**src/rtl/alu_cmd_sequencer_if.sv**
```systemverilog
// ALU command handshake between the command sequencer (master) and the
// ALU/regfile top (slave): start_cmd/op/rd/rs1/rs2 out, cmd_done/z/c back.
interface alu_cmd_sequencer_if;
  logic       start_cmd;
  logic [2:0] op_out;
  logic [2:0] rd_out;
  logic [2:0] rs1_out;
  logic [2:0] rs2_out;
  logic       cmd_done;
  logic       z_flag_in;
  logic       c_flag_in;

  modport master (
    output start_cmd, op_out, rd_out, rs1_out, rs2_out,
    input  cmd_done, z_flag_in, c_flag_in
  );

  modport slave (
    input  start_cmd, op_out, rd_out, rs1_out, rs2_out,
    output cmd_done, z_flag_in, c_flag_in
  );
endinterface

```
**src/rtl/alu_cmd_sequencer.sv**
```systemverilog
// alu_cmd_sequencer: holds a small program of 12-bit ALU commands
// {op, rd, rs1, rs2} and issues them one at a time over the ALU command
// handshake, waiting for cmd_done between commands.
// Optional WAIT timeout enabled by defining ALU_SEQ_TIMEOUT_EN.
module alu_cmd_sequencer #(
  parameter int unsigned PROG_DEPTH  = 16,
  parameter int unsigned PC_W        = 4,
  parameter int unsigned TIMEOUT_CYC = 64
) (
  input  logic                clk,
  input  logic                rst,
  input  logic                prog_we,
  input  logic [PC_W-1:0]     prog_addr,
  input  logic [11:0]         prog_wdata,
  input  logic [PC_W:0]       prog_len,
  input  logic                run,
  input  logic                abort,
  alu_cmd_sequencer_if.master cmd_if,
  output logic                busy,
  output logic                seq_done,
  output logic [PC_W-1:0]     pc_out,
  output logic                last_z,
  output logic                last_c,
  output logic                seq_err
);

  typedef enum logic [2:0] {
    S_IDLE,
    S_FETCH,
    S_ISSUE,
    S_WAIT,
    S_DONE,
    S_ERR
  } state_t;

  localparam logic [PC_W:0] DepthL = (PC_W+1)'(PROG_DEPTH);

  logic [11:0]     mem [PROG_DEPTH];

  state_t          state_q, state_d;
  logic [PC_W-1:0] pc_q, pc_d;
  logic [PC_W:0]   len_q, len_d;
  logic [11:0]     cmd_q, cmd_d;
  logic            last_z_q, last_z_d;
  logic            last_c_q, last_c_d;
  logic            last_cmd;

`ifdef ALU_SEQ_TIMEOUT_EN
  localparam int unsigned TmoW = $clog2(TIMEOUT_CYC + 1);
  logic [TmoW-1:0] tmo_q, tmo_d;
  logic            tmo_hit;
  logic            seq_err_q, seq_err_d;

  assign tmo_hit = (tmo_q == TmoW'(TIMEOUT_CYC - 1));
`endif

  // len_q is at least 1 whenever a command is in flight, so len-1 never underflows there
  assign last_cmd = ({1'b0, pc_q} == (len_q - (PC_W+1)'(1)));

  // Program memory: written only while idle, out-of-range addresses dropped, never reset
  always_ff @(posedge clk) begin
    if (prog_we && (state_q == S_IDLE) && (32'(prog_addr) < PROG_DEPTH)) begin
      mem[prog_addr] <= prog_wdata;
    end
  end

  // FSM state register
  always_ff @(posedge clk or posedge rst) begin
    if (rst) begin
      state_q <= S_IDLE;
    end else begin
      state_q <= state_d;
    end
  end

  // FSM next-state logic; abort overrides everything
  always_comb begin
    state_d = state_q;
    if (abort) begin
      state_d = S_IDLE;
    end else begin
      case (state_q)
        S_IDLE: begin
          if (run) begin
            state_d = (prog_len == '0) ? S_DONE : S_FETCH;
          end
        end
        S_FETCH: state_d = S_ISSUE;
        S_ISSUE: state_d = S_WAIT;
        S_WAIT: begin
          if (cmd_if.cmd_done) begin
            state_d = last_cmd ? S_DONE : S_FETCH;
          end
`ifdef ALU_SEQ_TIMEOUT_EN
          else if (tmo_hit) begin
            state_d = S_ERR;
          end
`endif
        end
        S_DONE:  state_d = S_IDLE;
        S_ERR:   state_d = S_IDLE;
        default: state_d = S_IDLE;
      endcase
    end
  end

  // FSM outputs decoded from the state register only, so rst clears start_cmd immediately
  always_comb begin
    cmd_if.start_cmd = (state_q == S_ISSUE);
    busy             = (state_q != S_IDLE);
    seq_done         = (state_q == S_DONE);
  end

  // Datapath next-state: pc/len/command/flags; abort freezes everything at last values
  always_comb begin
    pc_d     = pc_q;
    len_d    = len_q;
    cmd_d    = cmd_q;
    last_z_d = last_z_q;
    last_c_d = last_c_q;
`ifdef ALU_SEQ_TIMEOUT_EN
    tmo_d     = tmo_q;
    seq_err_d = seq_err_q;
`endif
    if (!abort) begin
      case (state_q)
        S_IDLE: begin
          if (run) begin
`ifdef ALU_SEQ_TIMEOUT_EN
            seq_err_d = 1'b0;
`endif
            if (prog_len != '0) begin
              len_d = (prog_len > DepthL) ? DepthL : prog_len;
              pc_d  = '0;
            end
          end
        end
        S_FETCH: cmd_d = mem[pc_q];
`ifdef ALU_SEQ_TIMEOUT_EN
        S_ISSUE: tmo_d = '0;
        S_ERR:   seq_err_d = 1'b1;
`endif
        S_WAIT: begin
          if (cmd_if.cmd_done) begin
            last_z_d = cmd_if.z_flag_in;
            last_c_d = cmd_if.c_flag_in;
            if (!last_cmd) begin
              pc_d = pc_q + PC_W'(1);
            end
          end
`ifdef ALU_SEQ_TIMEOUT_EN
          else begin
            tmo_d = tmo_q + TmoW'(1);
          end
`endif
        end
        default: ;
      endcase
    end
  end

  // Datapath registers
  always_ff @(posedge clk or posedge rst) begin
    if (rst) begin
      pc_q     <= '0;
      len_q    <= '0;
      cmd_q    <= '0;
      last_z_q <= 1'b0;
      last_c_q <= 1'b0;
`ifdef ALU_SEQ_TIMEOUT_EN
      tmo_q     <= '0;
      seq_err_q <= 1'b0;
`endif
    end else begin
      pc_q     <= pc_d;
      len_q    <= len_d;
      cmd_q    <= cmd_d;
      last_z_q <= last_z_d;
      last_c_q <= last_c_d;
`ifdef ALU_SEQ_TIMEOUT_EN
      tmo_q     <= tmo_d;
      seq_err_q <= seq_err_d;
`endif
    end
  end

  assign cmd_if.op_out  = cmd_q[11:9];
  assign cmd_if.rd_out  = cmd_q[8:6];
  assign cmd_if.rs1_out = cmd_q[5:3];
  assign cmd_if.rs2_out = cmd_q[2:0];
  assign pc_out         = pc_q;
  assign last_z         = last_z_q;
  assign last_c         = last_c_q;

`ifdef ALU_SEQ_TIMEOUT_EN
  assign seq_err = seq_err_q;
`else
  assign seq_err = 1'b0;
`endif

endmodule

```
**src/flat_wrapper.sv**
```systemverilog
// flat-port wrapper written by rule: the top's interface ports become plain ports
module alu_cmd_sequencer_flat 
#(
  parameter int unsigned PROG_DEPTH  = 16,
  parameter int unsigned PC_W        = 4,
  parameter int unsigned TIMEOUT_CYC = 64
)
  (clk, rst, prog_we, prog_addr, prog_wdata, prog_len, run, abort, busy, seq_done, pc_out, last_z, last_c, seq_err, cmd_if_start_cmd, cmd_if_op_out, cmd_if_rd_out, cmd_if_rs1_out, cmd_if_rs2_out, cmd_if_cmd_done, cmd_if_z_flag_in, cmd_if_c_flag_in);
  alu_cmd_sequencer_if cmd_if_i ();
  input  logic clk;
  input  logic rst;
  input  logic prog_we;
  input  logic [PC_W-1:0] prog_addr;
  input  logic [11:0] prog_wdata;
  input  logic [PC_W:0] prog_len;
  input  logic run;
  input  logic abort;
  output logic busy;
  output logic seq_done;
  output logic [PC_W-1:0] pc_out;
  output logic last_z;
  output logic last_c;
  output logic seq_err;
  output wire logic [$bits(cmd_if_i.start_cmd)-1:0] cmd_if_start_cmd;
  output wire logic [$bits(cmd_if_i.op_out)-1:0] cmd_if_op_out;
  output wire logic [$bits(cmd_if_i.rd_out)-1:0] cmd_if_rd_out;
  output wire logic [$bits(cmd_if_i.rs1_out)-1:0] cmd_if_rs1_out;
  output wire logic [$bits(cmd_if_i.rs2_out)-1:0] cmd_if_rs2_out;
  input wire logic [$bits(cmd_if_i.cmd_done)-1:0] cmd_if_cmd_done;
  input wire logic [$bits(cmd_if_i.z_flag_in)-1:0] cmd_if_z_flag_in;
  input wire logic [$bits(cmd_if_i.c_flag_in)-1:0] cmd_if_c_flag_in;
  assign cmd_if_start_cmd = cmd_if_i.start_cmd;
  assign cmd_if_op_out = cmd_if_i.op_out;
  assign cmd_if_rd_out = cmd_if_i.rd_out;
  assign cmd_if_rs1_out = cmd_if_i.rs1_out;
  assign cmd_if_rs2_out = cmd_if_i.rs2_out;
  assign cmd_if_i.cmd_done = cmd_if_cmd_done;
  assign cmd_if_i.z_flag_in = cmd_if_z_flag_in;
  assign cmd_if_i.c_flag_in = cmd_if_c_flag_in;
  alu_cmd_sequencer #(.PROG_DEPTH(PROG_DEPTH), .PC_W(PC_W), .TIMEOUT_CYC(TIMEOUT_CYC)) u_core (.clk(clk), .rst(rst), .prog_we(prog_we), .prog_addr(prog_addr), .prog_wdata(prog_wdata), .prog_len(prog_len), .run(run), .abort(abort), .cmd_if(cmd_if_i), .busy(busy), .seq_done(seq_done), .pc_out(pc_out), .last_z(last_z), .last_c(last_c), .seq_err(seq_err));
endmodule
```
**config.mk**
```make
export PLATFORM = asap7
export DESIGN_NAME = alu_cmd_sequencer_flat
export DESIGN_NICKNAME = d
export VERILOG_FILES = /design/src/rtl/alu_cmd_sequencer_if.sv /design/src/rtl/alu_cmd_sequencer.sv /design/src/flat_wrapper.sv
export SDC_FILE = /design/constraint.sdc
export NUM_CORES = 1
export LEC_CHECK = 0
export BUFFER_PORTS_ARGS = -buffer_cell BUFx4_ASAP7_75t_R
export CAP_MARGIN = 20
export CORE_UTILIZATION = 27
export CORNER = BC
export CTS_BUF_LIST = BUFx16f_ASAP7_75t_R
export DETAILED_ROUTE_END_ITERATION = 8
export HOLD_SLACK_MARGIN = 5.0
export REMOVE_ABC_BUFFERS = 1
export SKIP_CTS_REPAIR_TIMING = 1
export SLEW_MARGIN = 15
export SYNTH_ARGS = -nofsm -noshare
export SYNTH_HDL_FRONTEND = slang
export SYNTH_SLANG_ARGS = --single-unit
```
**constraint.sdc**
```tcl
# times in ps, capacitances in fF
create_clock -name clk -period 227 [get_ports clk]
set_clock_uncertainty 15 [all_clocks]
set_input_delay 34.05 -clock clk [delete_from_list [all_inputs] [get_ports clk]]
set_output_delay 34.05 -clock clk [all_outputs]
set_load 5 [all_outputs]
```
==> results of run 1 <==
==> worst max-delay path, stage by stage, from the launching register on <==
cell	delay (ps)
DFFASRHQNx1	49
BUFx3	22
BUFx10	20
AND2x4	25
AO21x1	16
OA21x2	18
OAI21x1	5
OA211x2	21
OR3x1	11
==> report_power, final <==
group	switching [mW]	total (mW)	leakage, nW	internal, mW
Clock	0.546	1.20	5.56	0.658
Sequential	0.424	2.82	31.5	2.40
Combinational	0.811	2.01	73.0	1.20
Total	1.78	6.04	110	4.26
==> cell type report <==
type / count / area (um^2) / share of cell area
multi-input cells: 780 / 73.0 / 0.426
clock inverters: 7 / 0.510 / 0.00298
repair buffers: 154 / 16.3 / 0.0954
tie cells: 27 / 1.18 / 0.00689
flip-flops and latches: 218 / 65.8 / 0.384
clock buffers: 16 / 5.13 / 0.0299
well taps: 174 / 5.07 / 0.0296
inverters: 97 / 4.27 / 0.0249
==> state kept, by name (all words and copies together) (netlist names) <==
signal,count
u_core.state_q,3
u_core.pc_out,4
u_core.cmd_q,12
u_core.last_z,1
u_core.len_q,5
u_core.last_c,1
u_core.mem,192
==> final timing paths <==
| path | cells after the start | slack, ps | end | start |
|---|---|---|---|---|
| max reg2reg | 8 | -10 | u_core.cmd_q[5]$_DFFE_PP0P_ | u_core.pc_out[0]$_DFFE_PP0P_ |
| min in group asynchronous | 5 | 18 | u_core.last_c$_DFFE_PP0P_ | rst |
| min reg2reg | 2 | 32 | u_core.mem[0][7]$_DFFE_PP_ | u_core.mem[0][7]$_DFFE_PP_ |
| max in group asynchronous | 5 | 158 | u_core.cmd_q[10]$_DFFE_PP0P_ | rst |
| max | 8 | -10 | u_core.cmd_q[5]$_DFFE_PP0P_ | u_core.pc_out[0]$_DFFE_PP0P_ |
| min | 3 | 6 | u_core.mem[11][7]$_DFFE_PP_ | prog_wdata[7] |
==> layer usage <==
layer,up-vias,wire (um),global-route usage,part of all wire
M7,-,0,0,0
M6,0,0,0,0
M5,0,39,0.00817,0.012
M4,38,270,0.0140,0.080
M3,439,1530,0.115,0.46
M2,5692,1520,0.154,0.45
M1,4115,-,-,-
==> kinds of logic (layout without fill, tap and decap cells) <==
logic type / after synthesis / count (layout) / share of synthesized area
AOI/OAI and AO/OA: 368 / 368 / 0.239
other: 2 / 27 / 0.000580
buffers and inverters: 195 / 274 / 0.0802
DFF: 218 / 218 / 0.437
and+or+nand+nor: 410 / 410 / 0.242
xor gates and xnor gates: 2 / 2 / 0.00213
==> synthesized netlist by cell type (2+ instances only) <==
library cell	number
DFFHQNx1	192
NOR2x1	186
AND3x1	18
AND4x1	16
OA21x2	41
OA211x2	78
BUFx2	80
OR2x2	2
NAND3x1	3
OAI21x1	25
BUFx3	11
BUFx6f	3
OR4x1	3
INVx1	97
NAND2x1	83
AO21x1	221
BUFx4f	3
AND2x2	51
DFFASRHQNx1	26
OR3x1	47
==> per-stage QoR <==
stage | power [mW] | utilization
floorplan | 4.54 | -
global placement | 4.82 | 0.291
detailed placement | 4.83 | 0.291
CTS | 6.02 | 0.301
global route | 6.22 | 0.309
finish | 6.04 | 0.309
==> qor.yml, run 1 <==
outcome: "finished, violations left"
violations: "setup timing"
cp.required_ps: 251
post-route-min-period_ps: 237
syn_avg_cell_area_um2: 0.126
hp-class: "in2reg"
place.gp.congestion: 0.561
yosysSeqAreaShare: 0.437
io_buffers: 49
yosysWarnings: 1
peakVddDrop_uv: 8140
layout_common_cells: "AO21x1, DFFHQNx1, NOR2x1"
first_pass_iters: 4
fin_ws_ps: -10.0
netlist_area_um2: 151
max-clock-path-buffers: 3
grt_usage: 0.0598
n_antenna_cell: 0
clock_latency_ps: 54
num_vias: 10300
place_hpwl_um: 2220
place_area_um2: 161
yosys-top-cells-area: "DFFHQNx1, AO21x1, NOR2x1, DFFASRHQNx1, OA211x2"
slew_violations: 0
cts.sinks: 218
fmax_mhz: 4220
area_growth_syn_to_layout_pct: 13.7
synthArstFlopShare: 0.119
hold_slack_ps: 6.03
drt_iter0_drc: 201
worst_setup_path_end_kind: "register"
ys.flop_type: "DFFHQNx1"
worst_pin_slew_ps: 69.1
cts_tree: "built"
layout_commonest_cell: "AO21x1"
drv_cap: 0
min_period_over_period: 1.04
arrival_ps: 261
power_density_mw_per_mm2: 35200
syn-instance-count: 1195
relSlewSlack: 0.784
wirelength_um: 3360
via_per_inst: 6.98
cts_buffers: 14
finalSetupViolCount: 3
die_h_um: 25.6
cts_max_level: 1
wl_per_cell_um: 2.28
die_w_um: 25.6
grt_pass1_vias: 9057
overflow: 0
drtAntennaViolNets: 0
rsz0062_at_grt: "yes"
initial_core_util: 0.272
p_leak_nw: 110
drive_gt1_frac: 0.273
dp_cells: 1406
ys_ff_latch: 218
final_cells: 1473
clkTransAtPathRegs_ps: 14
rows: 87
ios: 51
ys_types: 29
grt_pass1_wl_um: 4980
hold_viol_final: 0
setup_tns_ps: -19.2
critical_path_class: "reg2reg"
stdcell_area_um2: 171
core_area_um2: 554
drcViolationCount: 0
synth_top_area_frac: 0.371
num-fill-cells: 2491
clock-root-buffer: "BUFx16f"
pre_cts_slack_ps: 9.71
grt_max_degree: 40
die_area_um2: 657
crit_path_start_kind: "register"
cp_max_fo: 36
final_nets: 1321
yosysTopAreaCell: "DFFHQNx1"
Note: power is estimated with default switching activity, not from simulation.
==> run 2, diff against run 1 <==
--- a/config.mk
+++ b/config.mk
@@ -7,11 +7,12 @@
 export LEC_CHECK = 0
 export BUFFER_PORTS_ARGS = -buffer_cell BUFx4_ASAP7_75t_R
 export CAP_MARGIN = 20
-export CORE_UTILIZATION = 27
+export CORE_UTILIZATION = 56
 export CORNER = BC
 export CTS_BUF_LIST = BUFx16f_ASAP7_75t_R
 export DETAILED_ROUTE_END_ITERATION = 8
 export HOLD_SLACK_MARGIN = 5.0
+export PLACE_DENSITY = 0.79
 export REMOVE_ABC_BUFFERS = 1
 export SKIP_CTS_REPAIR_TIMING = 1
 export SLEW_MARGIN = 15
==> run 2 against run 1 <==
The run now ends clean. Clock power is 11% lower. Design area is 2.6% lower. Die area down 48%. Critical path type is now reg2out. Largest cell class unchanged. Largest power group unchanged.
==> qor.yml, run 2 (synthesis gave the netlist of run 1 again) <==
peakVddDrop_uv: 14000  # was 8140 uV
combinationalPowerShare: 0.339  # was 0.333
largest_reg_flops: 192  # unchanged
final_nets: 1308  # was 1321
drv_cap: 0  # unchanged
critical_path_class: "reg2out"  # was reg2reg
largest_register: "u_core.mem"  # unchanged
cp_max_fo: 25  # was 36
drive_gt1_frac: 0.263  # was 0.273
seqPwrFrac: 0.479  # was 0.468
hold_depth: 3  # unchanged
sw_frac_of_total: 0.299  # was 0.295
place_hpwl_um: 1960  # was 2220 um
n_antenna_cell: 0  # unchanged
io_buffers: 49  # unchanged
ff2ff_setup_slack_ps: 5  # was -10 ps
wl_per_cell_um: 2.18  # was 2.28 um
num_vias: 10500  # was 10300
clkTransAtPathRegs_ps: 18  # was 14 ps
max-clock-path-buffers: 3  # unchanged
arrival_ps: 173  # was 261 ps
largest_registers: "u_core.mem: 192 flops, u_core.cmd_q: 12 flops, u_core.len_q: 5 flops"  # unchanged
hold_start: "prog_wdata[11]"  # was prog_wdata[7]
worst_setup_path_end_kind: "output pin"  # was register
p_leak_nw: 106  # was 110 nW
internal_power_mw: 4.13  # was 4.26 mW
regArea_um2: 65.8  # unchanged
min_period_over_period: 0.980  # was 1.04
first_pass_iters: 4  # unchanged
rr_worst_depth: 8  # unchanged
reg2reg_from: "u_core.state_q[1]$_DFFE_PP0P_"  # was u_core.pc_out[0]$_DFFE_PP0P_
cp.required_ps: 178  # was 251 ps
die_w_um: 18.4  # was 25.6 um
relSlewSlack: 0.749  # was 0.784
initial_core_util: 0.569  # was 0.272
core_area_um2: 265  # was 554 um^2
outcome: "completed"  # was finished, violations left
die_area_um2: 339  # was 657 um^2
ios: 51  # unchanged
clock_latency_ps: 54  # about the same
layout_common_cells: "AO21x1, DFFHQNx1, NOR2x1"  # unchanged
dp_cells: 1341  # was 1406
grt_pass1_vias: 9113  # was 9057
cts_buffers: 13  # was 14
place.gp.congestion: 0.550  # was 0.561
post-route-min-period_ps: 222  # was 237 ps
rows: 60  # was 87
drt_iter0_drc: 224  # was 201
num-fill-cells: 1374  # was 2491
overflow: 0  # unchanged
path_cells: "INVx2 > BUFx6f > BUFx4"  # was BUFx3 > BUFx10 > AND2x4 > AO21x1 > OA21x2 > OAI21x1 > OA211x2 > OR3x1
die_h_um: 18.4  # was 25.6 um
area_growth_syn_to_layout_pct: 10.8  # was 13.7%
power_density_mw_per_mm2: 35300  # was 35200 mW/mm^2
total_power_mw: 5.89  # was 6.04 mW
cts_tree: "built"  # unchanged
cts.sinks: 218  # unchanged
hold_path_end: "u_core.mem[13][11]$_DFFE_PP_"  # was u_core.mem[11][7]$_DFFE_PP_
finalSetupViolCount: 0  # was 3
max_stage_delay_ps: 50  # was 49 ps
pre_cts_slack_ps: 8.05  # was 9.71 ps
cp_slowest_cell: "DFFASRHQNx1"  # unchanged
grt_usage: 0.104  # was 0.0598
hp-class: "in2reg"  # unchanged
crit_path_start_kind: "register"  # unchanged
fmax_mhz: 4500  # was 4220 MHz
grt_max_degree: 39  # was 40
via_per_inst: 7.48  # was 6.98
p_switching_mw: 1.76  # was 1.78 mW
worst_pin_slew_ps: 80.3  # was 69.1 ps
cts_max_level: 1  # unchanged
multi_input_area_um2: 72.7  # was 73.0 um^2
hold_viol_final: 0  # unchanged
p_clk_frac: 0.182  # was 0.199
slew_violations: 0  # unchanged
clock-root-buffer: "BUFx16f"  # unchanged
wirelength_um: 3060  # was 3360 um
final_cells: 1406  # was 1473
r2r-end: "u_core.pc_out[3]$_DFFE_PP0P_"  # was u_core.cmd_q[5]$_DFFE_PP0P_
drcViolationCount: 0  # unchanged
drtAntennaViolNets: 0  # unchanged
fin_ws_ps: 4.64  # was -10.0 ps
layout_commonest_cell: "AO21x1"  # unchanged
grt_pass1_wl_um: 4680  # was 4980 um
[run 2: cell count changes in the layout (fill, tap and decap cells not counted), sizes merged]
cell,before,now
BUF,170,155
INV,104,106
[run 2: metrics by stage]
stage | setup TNS (ps) | area, um^2 | hold WS (ps) | utilization
5_1_grt | -2.43 | 167 | 5.58 | 0.630
4_1_cts | -20.9 | 163 | -15.4 | 0.616
6_report | 0 | 167 | 5.58 | 0.630
3_3_place_gp | 0 | 159 | 31.3 | 0.598
3_5_place_dp | 0 | 159 | 31.4 | 0.598
2_1_floorplan | -12170 | 144 | 22.6 | -
[run 2: worst max path at each step]
| stage | startpoint | end | slack, ps | depth (start not counted) |
|---|---|---|---|---|
| floorplan | u_core.pc_out[0]$_DFFE_PP0P_ | u_core.pc_out[0]$_DFFE_PP0P_ | -552 | 6 |
| global placement | prog_len[2] | u_core.pc_out[0]$_DFFE_PP0P_ | 9 | 7 |
| detailed placement | u_core.state_q[1]$_DFFE_PP0P_ | u_core.len_q[1]$_DFFE_PP0P_ | 8 | 8 |
| CTS | u_core.pc_out[1]$_DFFE_PP0P_ | pc_out[1] | -12 | 3 |
| global route | u_core.pc_out[1]$_DFFE_PP0P_ | pc_out[1] | -1 | 3 |
| finish | u_core.pc_out[1]$_DFFE_PP0P_ | pc_out[1] | 5 | 3 |
[run 2: critical path, delay by kind of cell (launching register included)]
| kind | cells | cell delay (ps) |
|---|---|---|
| buffers and inverters | 3 | 65 |
| DFF | 1 | 50 |
[run 2: power by group through the flow]
stage	logic, mW	registers (mW)	clock network (mW)
2_1_floorplan	1.68	2.86	0
6_report	2.00	2.82	1.07
5_1_grt	2.09	2.85	1.11
3_5_place_dp	1.95	2.86	0
4_1_cts	1.96	2.82	1.07
3_3_place_gp	1.93	2.86	0
[run 2: layout make-up]
class,instances,area share
inverters,97,0.0256
tie cells,27,0.00707
clock inverters,9,0.00367
clock buffers,13,0.0250
well taps,120,0.0210
flip-flops and latches,218,0.394
multi-input cells,780,0.435
repair buffers,142,0.0879
[run 2: routing by layer]
| metal | routed length (um) | up-vias | GRT usage | part of all wire |
|---|---|---|---|---|
| M7 | 0 | - | 0 | 0 |
| M6 | 0 | 0 | 0 | 0 |
| M5 | 43 | 0 | 0.0147 | 0.014 |
| M4 | 310 | 35 | 0.0119 | 0.10 |
| M3 | 1500 | 609 | 0.212 | 0.49 |
| M2 | 1210 | 5782 | 0.266 | 0.40 |
| M1 | - | 4090 | - | - |
